## config.mk

```make
export PLATFORM = asap7
export DESIGN_NAME = self_draw
export DESIGN_NICKNAME = d
export VERILOG_FILES = /design/src/rtl/self_draw.sv
export SDC_FILE = /design/constraint.sdc
export NUM_CORES = 1
export LEC_CHECK = 0
export ABC_AREA = 1
export BUFFER_PORTS_ARGS = -buffer_cell BUFx2_ASAP7_75t_R
export CAP_MARGIN = 20
export CORE_ASPECT_RATIO = 2
export CORE_MARGIN = 1.2
export CORE_UTILIZATION = 25
export CORNER = WC
export CTS_CLUSTER_SIZE = 10
export DETAILED_ROUTE_END_ITERATION = 7
export HOLD_SLACK_MARGIN = 15.0
export SLEW_MARGIN = 20
export SYNTH_ARGS = -nofsm -noshare
export SYNTH_HDL_FRONTEND = slang
export SYNTH_SLANG_ARGS = --single-unit
```

## constraint.sdc

```tcl
# times in ps, capacitances in fF
create_clock -name clk -period 791 [get_ports clk]
set_clock_uncertainty 10 [all_clocks]
set_input_delay 158.2 -clock clk [delete_from_list [all_inputs] [get_ports clk]]
set_output_delay 158.2 -clock clk [all_outputs]
set_load 10 [all_outputs]
```

## src/rtl/self_draw.sv

```systemverilog
// Player-ship pixel sweep: latches a command, then writes the ship box and the fire-beam column one pixel per clock.
// Optional build macro SELF_DRAW_TRIANGLE_EN masks the ship box down to a triangle with its apex on the top row.
module self_draw #(
  parameter int unsigned SHIP_W      = 9,
  parameter int unsigned SHIP_H      = 5,
  parameter int unsigned SHIP_Y      = 110,
  parameter int unsigned BEAM_TOP    = 10,
  parameter logic [2:0]  SHIP_COLOUR = 3'b010,
  parameter logic [2:0]  BEAM_COLOUR = 3'b100,
  parameter int unsigned SCREEN_W    = 160
) (
  input  logic       clk,
  input  logic       reset,
  input  logic       self_enable,
  input  logic [1:0] op,
  input  logic [7:0] x,
  output logic       plot,
  output logic [7:0] vga_x,
  output logic [6:0] vga_y,
  output logic [2:0] colour,
  output logic       busy,
  output logic       done
);

  localparam int unsigned BEAM_LEN = SHIP_Y - BEAM_TOP;
  localparam int unsigned CW       = (SHIP_W > 1) ? $clog2(SHIP_W) : 1;
  localparam int unsigned RW       = (SHIP_H > 1) ? $clog2(SHIP_H) : 1;
  localparam int unsigned BW       = (BEAM_LEN > 1) ? $clog2(BEAM_LEN) : 1;
  localparam int unsigned MID      = (SHIP_W - 1) / 2;

  localparam logic [1:0] OP_DRAW  = 2'b00;
  localparam logic [1:0] OP_ERASE = 2'b01;
  localparam logic [1:0] OP_FIRE  = 2'b10;
  localparam logic [1:0] OP_NOP   = 2'b11;

  typedef enum logic [2:0] {IDLE, SHIP, BEAM, DONE, HOLD} state_t;

  state_t        state_q, state_d;
  logic [CW-1:0] col_q, col_d;
  logic [RW-1:0] row_q, row_d;
  logic [BW-1:0] bcnt_q, bcnt_d;
  logic [1:0]    op_l, op_l_d;
  logic [7:0]    x_l, x_l_d;

  logic       plot_d, busy_d, done_d;
  logic [7:0] vga_x_d;
  logic [6:0] vga_y_d;
  logic [2:0] colour_d;
  logic [8:0] sum_d;
`ifdef SELF_DRAW_TRIANGLE_EN
  int         tri_dist;
`endif

  // State, counters, command latches and registered pixel outputs
  always_ff @(posedge clk) begin
    if (reset) begin
      state_q <= IDLE;
      col_q   <= '0;
      row_q   <= '0;
      bcnt_q  <= '0;
      op_l    <= '0;
      x_l     <= '0;
      plot    <= 1'b0;
      vga_x   <= '0;
      vga_y   <= '0;
      colour  <= '0;
      busy    <= 1'b0;
      done    <= 1'b0;
    end else begin
      state_q <= state_d;
      col_q   <= col_d;
      row_q   <= row_d;
      bcnt_q  <= bcnt_d;
      op_l    <= op_l_d;
      x_l     <= x_l_d;
      plot    <= plot_d;
      vga_x   <= vga_x_d;
      vga_y   <= vga_y_d;
      colour  <= colour_d;
      busy    <= busy_d;
      done    <= done_d;
    end
  end

  // Next state / counters; outputs are derived from the next-cycle pixel so they land registered on time
  always_comb begin
    state_d  = state_q;
    col_d    = col_q;
    row_d    = row_q;
    bcnt_d   = bcnt_q;
    op_l_d   = op_l;
    x_l_d    = x_l;
    plot_d   = 1'b0;
    busy_d   = 1'b0;
    done_d   = 1'b0;
    vga_x_d  = vga_x;
    vga_y_d  = vga_y;
    colour_d = colour;
    sum_d    = '0;
`ifdef SELF_DRAW_TRIANGLE_EN
    tri_dist = 0;
`endif

    unique case (state_q)
      IDLE: begin
        if (self_enable) begin
          op_l_d  = op;
          x_l_d   = x;
          col_d   = '0;
          row_d   = '0;
          bcnt_d  = '0;
          state_d = (op == OP_NOP) ? DONE : SHIP;
        end
      end
      SHIP: begin
        if (col_q == CW'(SHIP_W - 1)) begin
          col_d = '0;
          if (row_q == RW'(SHIP_H - 1)) begin
            bcnt_d  = '0;
            state_d = BEAM;
          end else begin
            row_d = row_q + RW'(1);
          end
        end else begin
          col_d = col_q + CW'(1);
        end
      end
      BEAM: begin
        if (bcnt_q == BW'(BEAM_LEN - 1)) state_d = DONE;
        else                             bcnt_d  = bcnt_q + BW'(1);
      end
      DONE: state_d = HOLD;
      HOLD: begin
        // Re-arm only on a new or withdrawn command: one redraw per distinct command
        if (!self_enable || (op != op_l) || (x != x_l)) state_d = IDLE;
      end
      default: state_d = IDLE;
    endcase

    unique case (state_d)
      SHIP: begin
        sum_d    = {1'b0, x_l_d} + 9'(col_d);
        vga_x_d  = sum_d[7:0];
        vga_y_d  = 7'(SHIP_Y) + 7'(row_d);
        colour_d = (op_l_d == OP_ERASE) ? 3'b000 : SHIP_COLOUR;
        plot_d   = (sum_d < 9'(SCREEN_W));
`ifdef SELF_DRAW_TRIANGLE_EN
        tri_dist = (int'(col_d) >= int'(MID)) ? int'(col_d) - int'(MID) : int'(MID) - int'(col_d);
        plot_d   = plot_d && (tri_dist <= int'(row_d));
`endif
        busy_d   = 1'b1;
      end
      BEAM: begin
        sum_d    = {1'b0, x_l_d} + 9'(MID);
        vga_x_d  = sum_d[7:0];
        vga_y_d  = 7'(SHIP_Y - 1) - 7'(bcnt_d);
        // Non-fire commands repaint the column black so a stale beam never survives
        colour_d = (op_l_d == OP_FIRE) ? BEAM_COLOUR : 3'b000;
        plot_d   = (sum_d < 9'(SCREEN_W));
        busy_d   = 1'b1;
      end
      DONE:    done_d = 1'b1;
      default: ;
    endcase

    if (op_l_d == OP_DRAW) begin
      colour_d = colour_d;
    end
  end

endmodule

```

* Word level (Yosys, flattened, before mapping)
Index checks and enable logic that the tools add are counted.
** Storage, ports and cells
- Flip-flop bits (word level) :: 48
- Bits of input ports :: 13
- Logic and storage cells :: 73
** Operators by class
- $add $sub $neg :: 7
- $lt $le $gt $ge :: 2
- Equal/unequal tests :: 15
- Mux-type cells :: 31
- Reduce and logical (&&, ||, !) cells :: 6
** Operators with widths (number)
- $mux W7 :: 4
- $mux W3 :: 9
- $pmux W7 S3 :: 1
- $lt A9 B8 Y1 const B :: 2
- $mux W8 :: 2
- $pmux W8 S2 :: 1
- $pmux W3 S5 :: 1
- $pmux W7 S2 :: 1
- $eq A3 B2 Y1 const B :: 4
- $pmux W3 S2 :: 2
- $add A8 B3 Y9 const B :: 1
- $add A8 B4 Y9 :: 1
- $mux W2 :: 4
- $mux W4 :: 2
- $ne A8 B8 Y1 :: 1
- $pmux W4 S2 :: 1
- $add A6 B4 Y7 const A :: 1
- $add A7 B1 Y7 const B :: 1
- $eq A7 B7 Y1 const B :: 1
- $sub A7 B7 Y7 const A :: 1
- $eq A3 B1 Y1 const B :: 2
- $eq A3 B3 Y1 const B :: 2
- $add A4 B1 Y4 const B :: 1
- $eq A2 B2 Y1 const B :: 2
- 11 further kinds :: 13

* Depth between registers and ports, before layout
Gate-level depths: netlist of run 1.
- Depth after elaboration :: 8
- Mapped depth :: 16

* Worst setup path after synthesis of run 1
Ideal clock, no wire load.
- Path type :: flip-flop to flip-flop
- Start :: register state_q[1]
- End :: register vga_x[7]
- Setup time :: 29.9 ps
- Data arrival time :: 645.2 ps
- Required time :: 751.1 ps
- Setup slack :: 105.9 ps
- Stages on the path, launching flop included :: 15
- Path buffers :: 1
- Period minus slack after synthesis :: 685.1 ps
- Path through :: DFFHQNx1 NAND3x2 INVx4 NAND2x2 BUFx3 AO21x1 NOR2x1 FAx1 INVx1 NAND3x1 AOI21x1 NAND3x1 XOR2x2 OR2x2 AOI21x1
** On the way
- Cells in the longest elaborated chain, start to end :: 5
** Ends and longest elaborated chain
- start, declared :: line 38 : state_t state_q, state_d;
- start signal, assigned :: line 70 : state_q <= state_d;
- parallel branches: the longest is 5 deep, another holds $add A8 B4 Y9
- end signal, assigned :: line 77 : vga_x <= vga_x_d;
- end, declared :: line 18 : output logic [7:0] vga_x,
Parallel ways; which one is timed is not known.
A chain may end at the register's enable or synchronous reset.

* Final worst setup path of run 1
- Start :: register state_q[2]
- End :: register vga_x[7]
Same word-level chain as after synthesis.

==> results of run 1 <==
cells by family (layout without fill, tap and decap cells):
kind of cell	Yosys count	in the layout	synth area share, %
and+or+nand+nor	130	130	27.0
other	1	1	0.0949
DFF	47	47	29.7
xor gates and xnor gates	16	16	5.57
adders and majority gates	1	1	0.443
buffers and inverters	92	122	10.6
AOI/OAI and AO/OA	113	113	26.6
layout by cell type, fill, tap and decap left out, types with 4 or more instances in the layout:
master,instances
AND2x2,13
AND3x1,14
AND4x1,4
AO21x1,28
AOI21x1,22
BUFx2,37
BUFx4,5
DFFHQNx1,47
INVx1,69
INVx2,7
NAND2x1,21
NOR2x1,55
NOR3x1,5
OA21x2,28
OAI21x1,23
OR3x1,4
XNOR2x2,4
XOR2x2,12
state kept, by name, indices dropped and copies added (netlist names):
register,cells
state_q,3
plot,1
row_q,3
x_l,8
op_l,2
col_q,4
done,1
busy,1
vga_x,8
colour,2
vga_y,7
bcnt_q,7
stage by stage:
| step | cells | hold slack, ps | utilization, % |
|---|---|---|---|
| 5_1_grt | 570 | 94.7 | 29.1 |
| 4_1_cts | 570 | 90.3 | 29.1 |
| 3_5_place_dp | 562 | 89.4 | 28.7 |
| 6_report | 570 | 90.2 | 29.1 |
| 3_3_place_gp | 562 | 88.5 | 28.7 |
| 2_1_floorplan | 400 | 85.2 | - |
layer usage:
| layer | vias to the layer above | track usage [%] | wire, microns |
|---|---|---|---|
| M7 | - | 0 | 0 |
| M6 | 0 | 0 | 0 |
| M5 | 0 | 2.04 | 51 |
| M4 | 30 | 1.05 | 56 |
| M3 | 123 | 11.8 | 588 |
| M2 | 1816 | 7.95 | 325 |
| M1 | 1329 | - | - |
final timing paths:
path	from	end	slack, ps	cells after the start
max	state_q[2]	vga_x[7]	55	15
min	vga_y[5]	vga_y[5]	90	2
max reg2reg	state_q[2]	vga_x[7]	55	15
min reg2reg	vga_y[5]	vga_y[5]	90	2
report_power, final:
part | internal [mW] | switching (mW) | total [mW]
clock network | 0.0135 | 0.0175 | 0.0310
logic | 0.0189 | 0.0358 | 0.0551
registers | 0.0614 | 0.00254 | 0.0641
total | 0.0938 | 0.0558 | 0.150
worst max-delay path, delay by kind of cell (launching register included):
family	cells	cell delay, ps
compound gates	3	93
xor+xnor	1	54
simple gates	8	311
flops	1	114
buf+inv	2	74
fa+ha+maj	1	53
final cells by class:
type	instances	area, sq um
well taps	140	4.08
fillers	858	127
flip-flops and latches	47	13.7
multi-input cells	260	27.4
clock buffers	8	0.816
inverters	78	3.59
tie cells	1	0.0437
repair buffers	36	2.62
==> impl_results.md, run 1 <==
* Slowest CP cell: DFFHQNx1
* Synth Register Bits at 47
* Post-Syn Nets at 414
* Post-Syn Instances at 400
* Max Cap Violations at 0
* Worst slew margin at 47.9%
* Peak Freq at 1360 MHz
* Worst slack, placed at 66.5 ps
* Crit path kind: flip-flop to flip-flop
* Skew-Pair Late Insertion Delay at 83 ps
* CP peak stage delay at 114 ps
* Largest net degree at the start of global routing at 18
* Worst vdd ir at 0.000808 V
* Die area at 259 sq um
* Post-CTS Setup Bufs at 0
* Top_reg_cell synth: DFFHQNx1
* Final Critical Period at 736 ps
* Number of core rows at 70
* Pwr dens at 2870 mW/mm^2
* Synth top area cells: DFFHQNx1 30%, NOR2x1 10%, INVx1 6.6%, OA21x2 6.2%, OAI21x1 5.8%
* Syn-to-layout area delta at 13.5%
* Slew Viols, Final at 0
* Ant. Diodes at 0
* Post-synth top cells: 69 x INVx1, 55 x NOR2x1, 47 x DFFHQNx1
* Share of cells above drive strength 1 at 28.1%
* Critical Path Fanout Max at 4
* WL final at 1020 microns
* Worst-path clk slew at 40 ps
* CP cell instances: INVx2, NOR2x1, NAND2x1, NOR2x1, NOR2x1, AO21x1, NOR2x1, FAx1, INVx1, NAND3x1, AOI21x1, NAND3x1, XOR2x2, OR2x2, AOI21x1
* Drt first pass iters at 4
* Most frequent CP cell: NOR2x1
* Syn Area/Cell at 0.115 sq um
* DP Area at 51.5 sq um
* Resized Gates After CTS at 0
* Initial drt markers at 48
* Clock Tree Root: BUFx4
* CTS tree: built
* Fin crit share at 93.0%
* Core Region at 180 sq um
* Initial Utilization at 25.6%
* Setup TNS at 0 ps
* Die Y at 21.6 microns
* Buffers on Ports at 32
* Crit path capture type: flip-flop
* Cts bufs inserted at 5
* Mapped cell area at 46.1 sq um
* DR vias/cell at 5.79
* Post-synthesis sequential area ratio at 29.7%
* Hold WC Path Type: flip-flop to flip-flop
* Yosys warns at 1
* ANT nets after route at 0
* DP Wirelength at 854 microns
* I/O pin count at 34
* Most frequent cell after synthesis: INVx1
* Final setup viols at 0
* CTS max path bufs at 2
* Power consumption at 150 uW
* Detailed-route DRC error count at 0
* PnR worst setup slack at 55.4 ps
* Synth async-reset ratio at 0%
* Fin area at 52.3 sq um
* Startpoint types: flip-flop
* Layout Nets at 443
* RSZ-0062 raised after global routing: no
* Fin. Hold Viols at 0
* Wire per inst at 1.79 microns
* Die W at 12.0 microns
* GRT Util Overall at 4.78%
* Worst path required time at 842 ps
* Vias at 3298
* Leak Pwr at 592 nW
* Top-area cell type share of the netlist area at 29.7%
* Synth area leader: DFFHQNx1
* Worst-margin pin slew at 167 ps
* # clock sinks at 47
* Global route overflow at 0
* Status: completed
* Distinct cells, synth at 38
* Worst EP arrival at 786 ps
* GPL Wtd Cong at 0.585
* CTS hold repair buffers at 0
* First-pass GRT wire length at 1580 microns
* H-tree depth at 2
* Vias in the first global route at 3177
(Power assumes the default switching activity.)
==> run 2, diff against run 1 <==
Settings changed: ABC_AREA 1 to not set, CELL_PAD_IN_SITES_DETAIL_PLACEMENT set to 1, CELL_PAD_IN_SITES_GLOBAL_PLACEMENT set to 1, PLACE_DENSITY_LB_ADDON set to 0.1.
==> impl_results.md, run 2 <==
* Adder-Cell Fraction of Synth Area at 1.04%
* R2R setup slack at 116 ps
* Worst path required time at 850 ps
* GRT Util Overall at 5.79%
* Die Y at 21.3 microns
* Worst slack, placed at 78.8 ps
* Worst-path clk slew at 50 ps
* M2 Routed Length at 363 microns
* Drt first pass iters at 4
* Buffers on Ports at 32
* Worst hold start: vga_x[1]
* Register share of total power at 41.5%
* Cts bufs inserted at 5
* GPL Wtd Cong at 0.568
* Final setup viols at 0
* Post-Syn Nets at 380
* Fin. Hold Viols at 0
* Hold Path Stages at 1
* Crit path kind: flip-flop to flip-flop
* WHS at 72.3 ps
* Wire per inst at 2.28 microns
* Worst slew margin at 39.5%
* Detailed-route DRC error count at 0
* Synth area leader: DFFHQNx1
* Die area at 253 sq um
* Global route overflow at 0
* # clock sinks at 47
* ANT nets after route at 0
* H-tree depth at 2
* Top Registers: vga_x (8), x_l (8)
* Post-Syn Instances at 366
* First-pass GRT wire length at 1760 microns
* R2R cell count at 11
* Layout Nets at 396
* Xor/xnor share of the synthesized area at 8.24%
* Synth Register Bits at 47
* DP Wirelength at 948 microns
* Sw Pwr at 54.2 uW
* CTS max path bufs at 2
* Top_reg_cell synth: DFFHQNx1
* Leak Pwr at 589 nW
* Final Critical Period at 675 ps
* P_int at 98.5 uW
* Core Util, Final at 28.8%
* Worst Hold Path EP: vga_x[1]
* Worst EP arrival at 734 ps
* I/O pin count at 34
* Hold WC Path Type: flip-flop to flip-flop
* Share of cells above drive strength 1 at 37.9%
* Startpoint types: flip-flop
* Slew Viols, Final at 0
* Synth async-reset ratio at 0%
* Critical Path Fanout Max at 20
* Finished Layout Cells at 521
* Post-synth top cells: 47 x DFFHQNx1, 47 x INVx1, 29 x NOR2x1
* Peak Freq at 1480 MHz
* Number of core rows at 69
* Compound-Gate Fraction of Synth Area at 23.7%
* Worst r2r src: state_q[1]
* Ant. Diodes at 0
* Worst vdd ir at 0.000855 V
* Simple-Gate Fraction of Synth Area at 26.1%
* Resized Gates After CTS at 0
* Synth top area cells: DFFHQNx1 31%, XOR2x2 6.4%, OA21x2 5.9%, NOR2x1 5.7%, INVx1 4.6%
* Vias in the first global route at 3151
* Top-area cell type share of the netlist area at 30.6%
* Largest net degree at the start of global routing at 21
* Fin crit share at 85.3%
* Yosys warns at 1
* Post-CTS Setup Bufs at 0
* Routed wl M4 at 57 microns
* PnR worst setup slack at 116 ps
* Clock Tree Root: BUFx4
* Core Region at 175 sq um
* R2r endpoint: vga_x[7]
* CTS hold repair buffers at 0
* Post-synthesis sequential area ratio at 30.6%
* Skew-Pair Late Insertion Delay at 90 ps
* Vias at 3190
* Distinct cells, synth at 47
* Max Cap Violations at 0
* Syn-to-layout area delta at 12.5%
* Fill cells at 987
* Clock Power Share at 27.2%
* Sw frac at 35.4%
* Mapped cell area at 44.8 sq um
* Status: completed
* CTS tree: built
* Worst-margin pin slew at 194 ps
* Setup TNS at 0 ps
* Initial Utilization at 25.6%
* DR vias/cell at 6.12
* RSZ-0062 raised after global routing: no
* Main combinational cell family by area after synthesis: simple AND/OR/NAND/NOR gates
* Initial drt markers at 56
* Commonest non-fill, non-tap cells in the layout: 47 x INVx1, 47 x DFFHQNx1, 36 x BUFx2
* Die W at 11.9 microns
* WL final at 1190 microns
* M3 wire length at 736 microns
* Pwr dens at 3050 mW/mm^2
* Post-Place Cells at 513
* Comb pwr share at 31.3%
* Crit path capture type: flip-flop
* Syn Area/Cell at 0.122 sq um
## run 2: changes by cell type after synthesis, moves of 9 or more
cell / delta
OA211x2: +9
OR3x1: +10
OAI21x1: -16
AOI21x1: -13
INVx1: -22
NOR2x1: -26
## run 2: cell families after synthesis
family,Yosys count
fa+ha+maj,3
flops,47
xor+xnor,23
other cells,1
simple gates,124
buf+inv,75
compound gates,93
## run 2: cell type report
class / instances / area (sq um) / share of cell area, %
Multi-Input combinational cell: 243 / 26.4 / 52.5
Sequential cell: 47 / 13.7 / 27.2
Tap cell: 138 / 4.02 / 7.99
Timing Repair Buffer: 37 / 2.74 / 5.44
Inverter: 47 / 2.06 / 4.08
Clock buffer: 6 / 0.948 / 1.88
Clock inverter: 2 / 0.394 / 0.782
Tie cell: 1 / 0.0437 / 0.0869
## run 2: how the worst max path moves through the flow
| stage | startpoint | to | slack [ps] |
|---|---|---|---|
| global placement | self_enable | vga_x[7] | 83 |
| finish | state_q[1] | vga_x[7] | 116 |
| detailed placement | self_enable | vga_x[7] | 79 |
| global route | state_q[1] | vga_x[7] | 94 |
| CTS | state_q[1] | vga_x[7] | 117 |
| floorplan | self_enable | vga_x[7] | 141 |
## run 2: worst max-delay path: stages, from the launching register on
cell	delay [ps]
DFFHQNx1	135
AND4x1	69
BUFx5	57
NAND2x1	20
OA21x2	41
NOR2x1	31
FAx1	40
MAJx2	53
AO21x1	53
OR3x1	57
XOR2x2	52
AO22x2	30
## run 2: through the flow
step                      instance area, sq um  power, mW
after floorplan                           44.8      0.108
after global placement                    49.0      0.115
after detailed placement                  49.0      0.115
after CTS                                 50.3      0.155
after global routing                      50.3      0.159
final                                     50.3      0.153
## run 2: per-layer routing
metal  track usage [%]  part of all wire [%]
M4                1.22                   4.8
M3                15.1                    62
M6                   0                     0
M5                1.76                   2.5
M2                9.17                    31
M7                   0                     0
## run 2: power by group through the flow
stage	logic (mW)	registers, mW	clock network (mW)
finish	0.0479	0.0637	0.0417
global route	0.0502	0.0640	0.0447
CTS	0.0486	0.0638	0.0428
detailed placement	0.0484	0.0662	0
global placement	0.0485	0.0662	0
floorplan	0.0427	0.0651	0
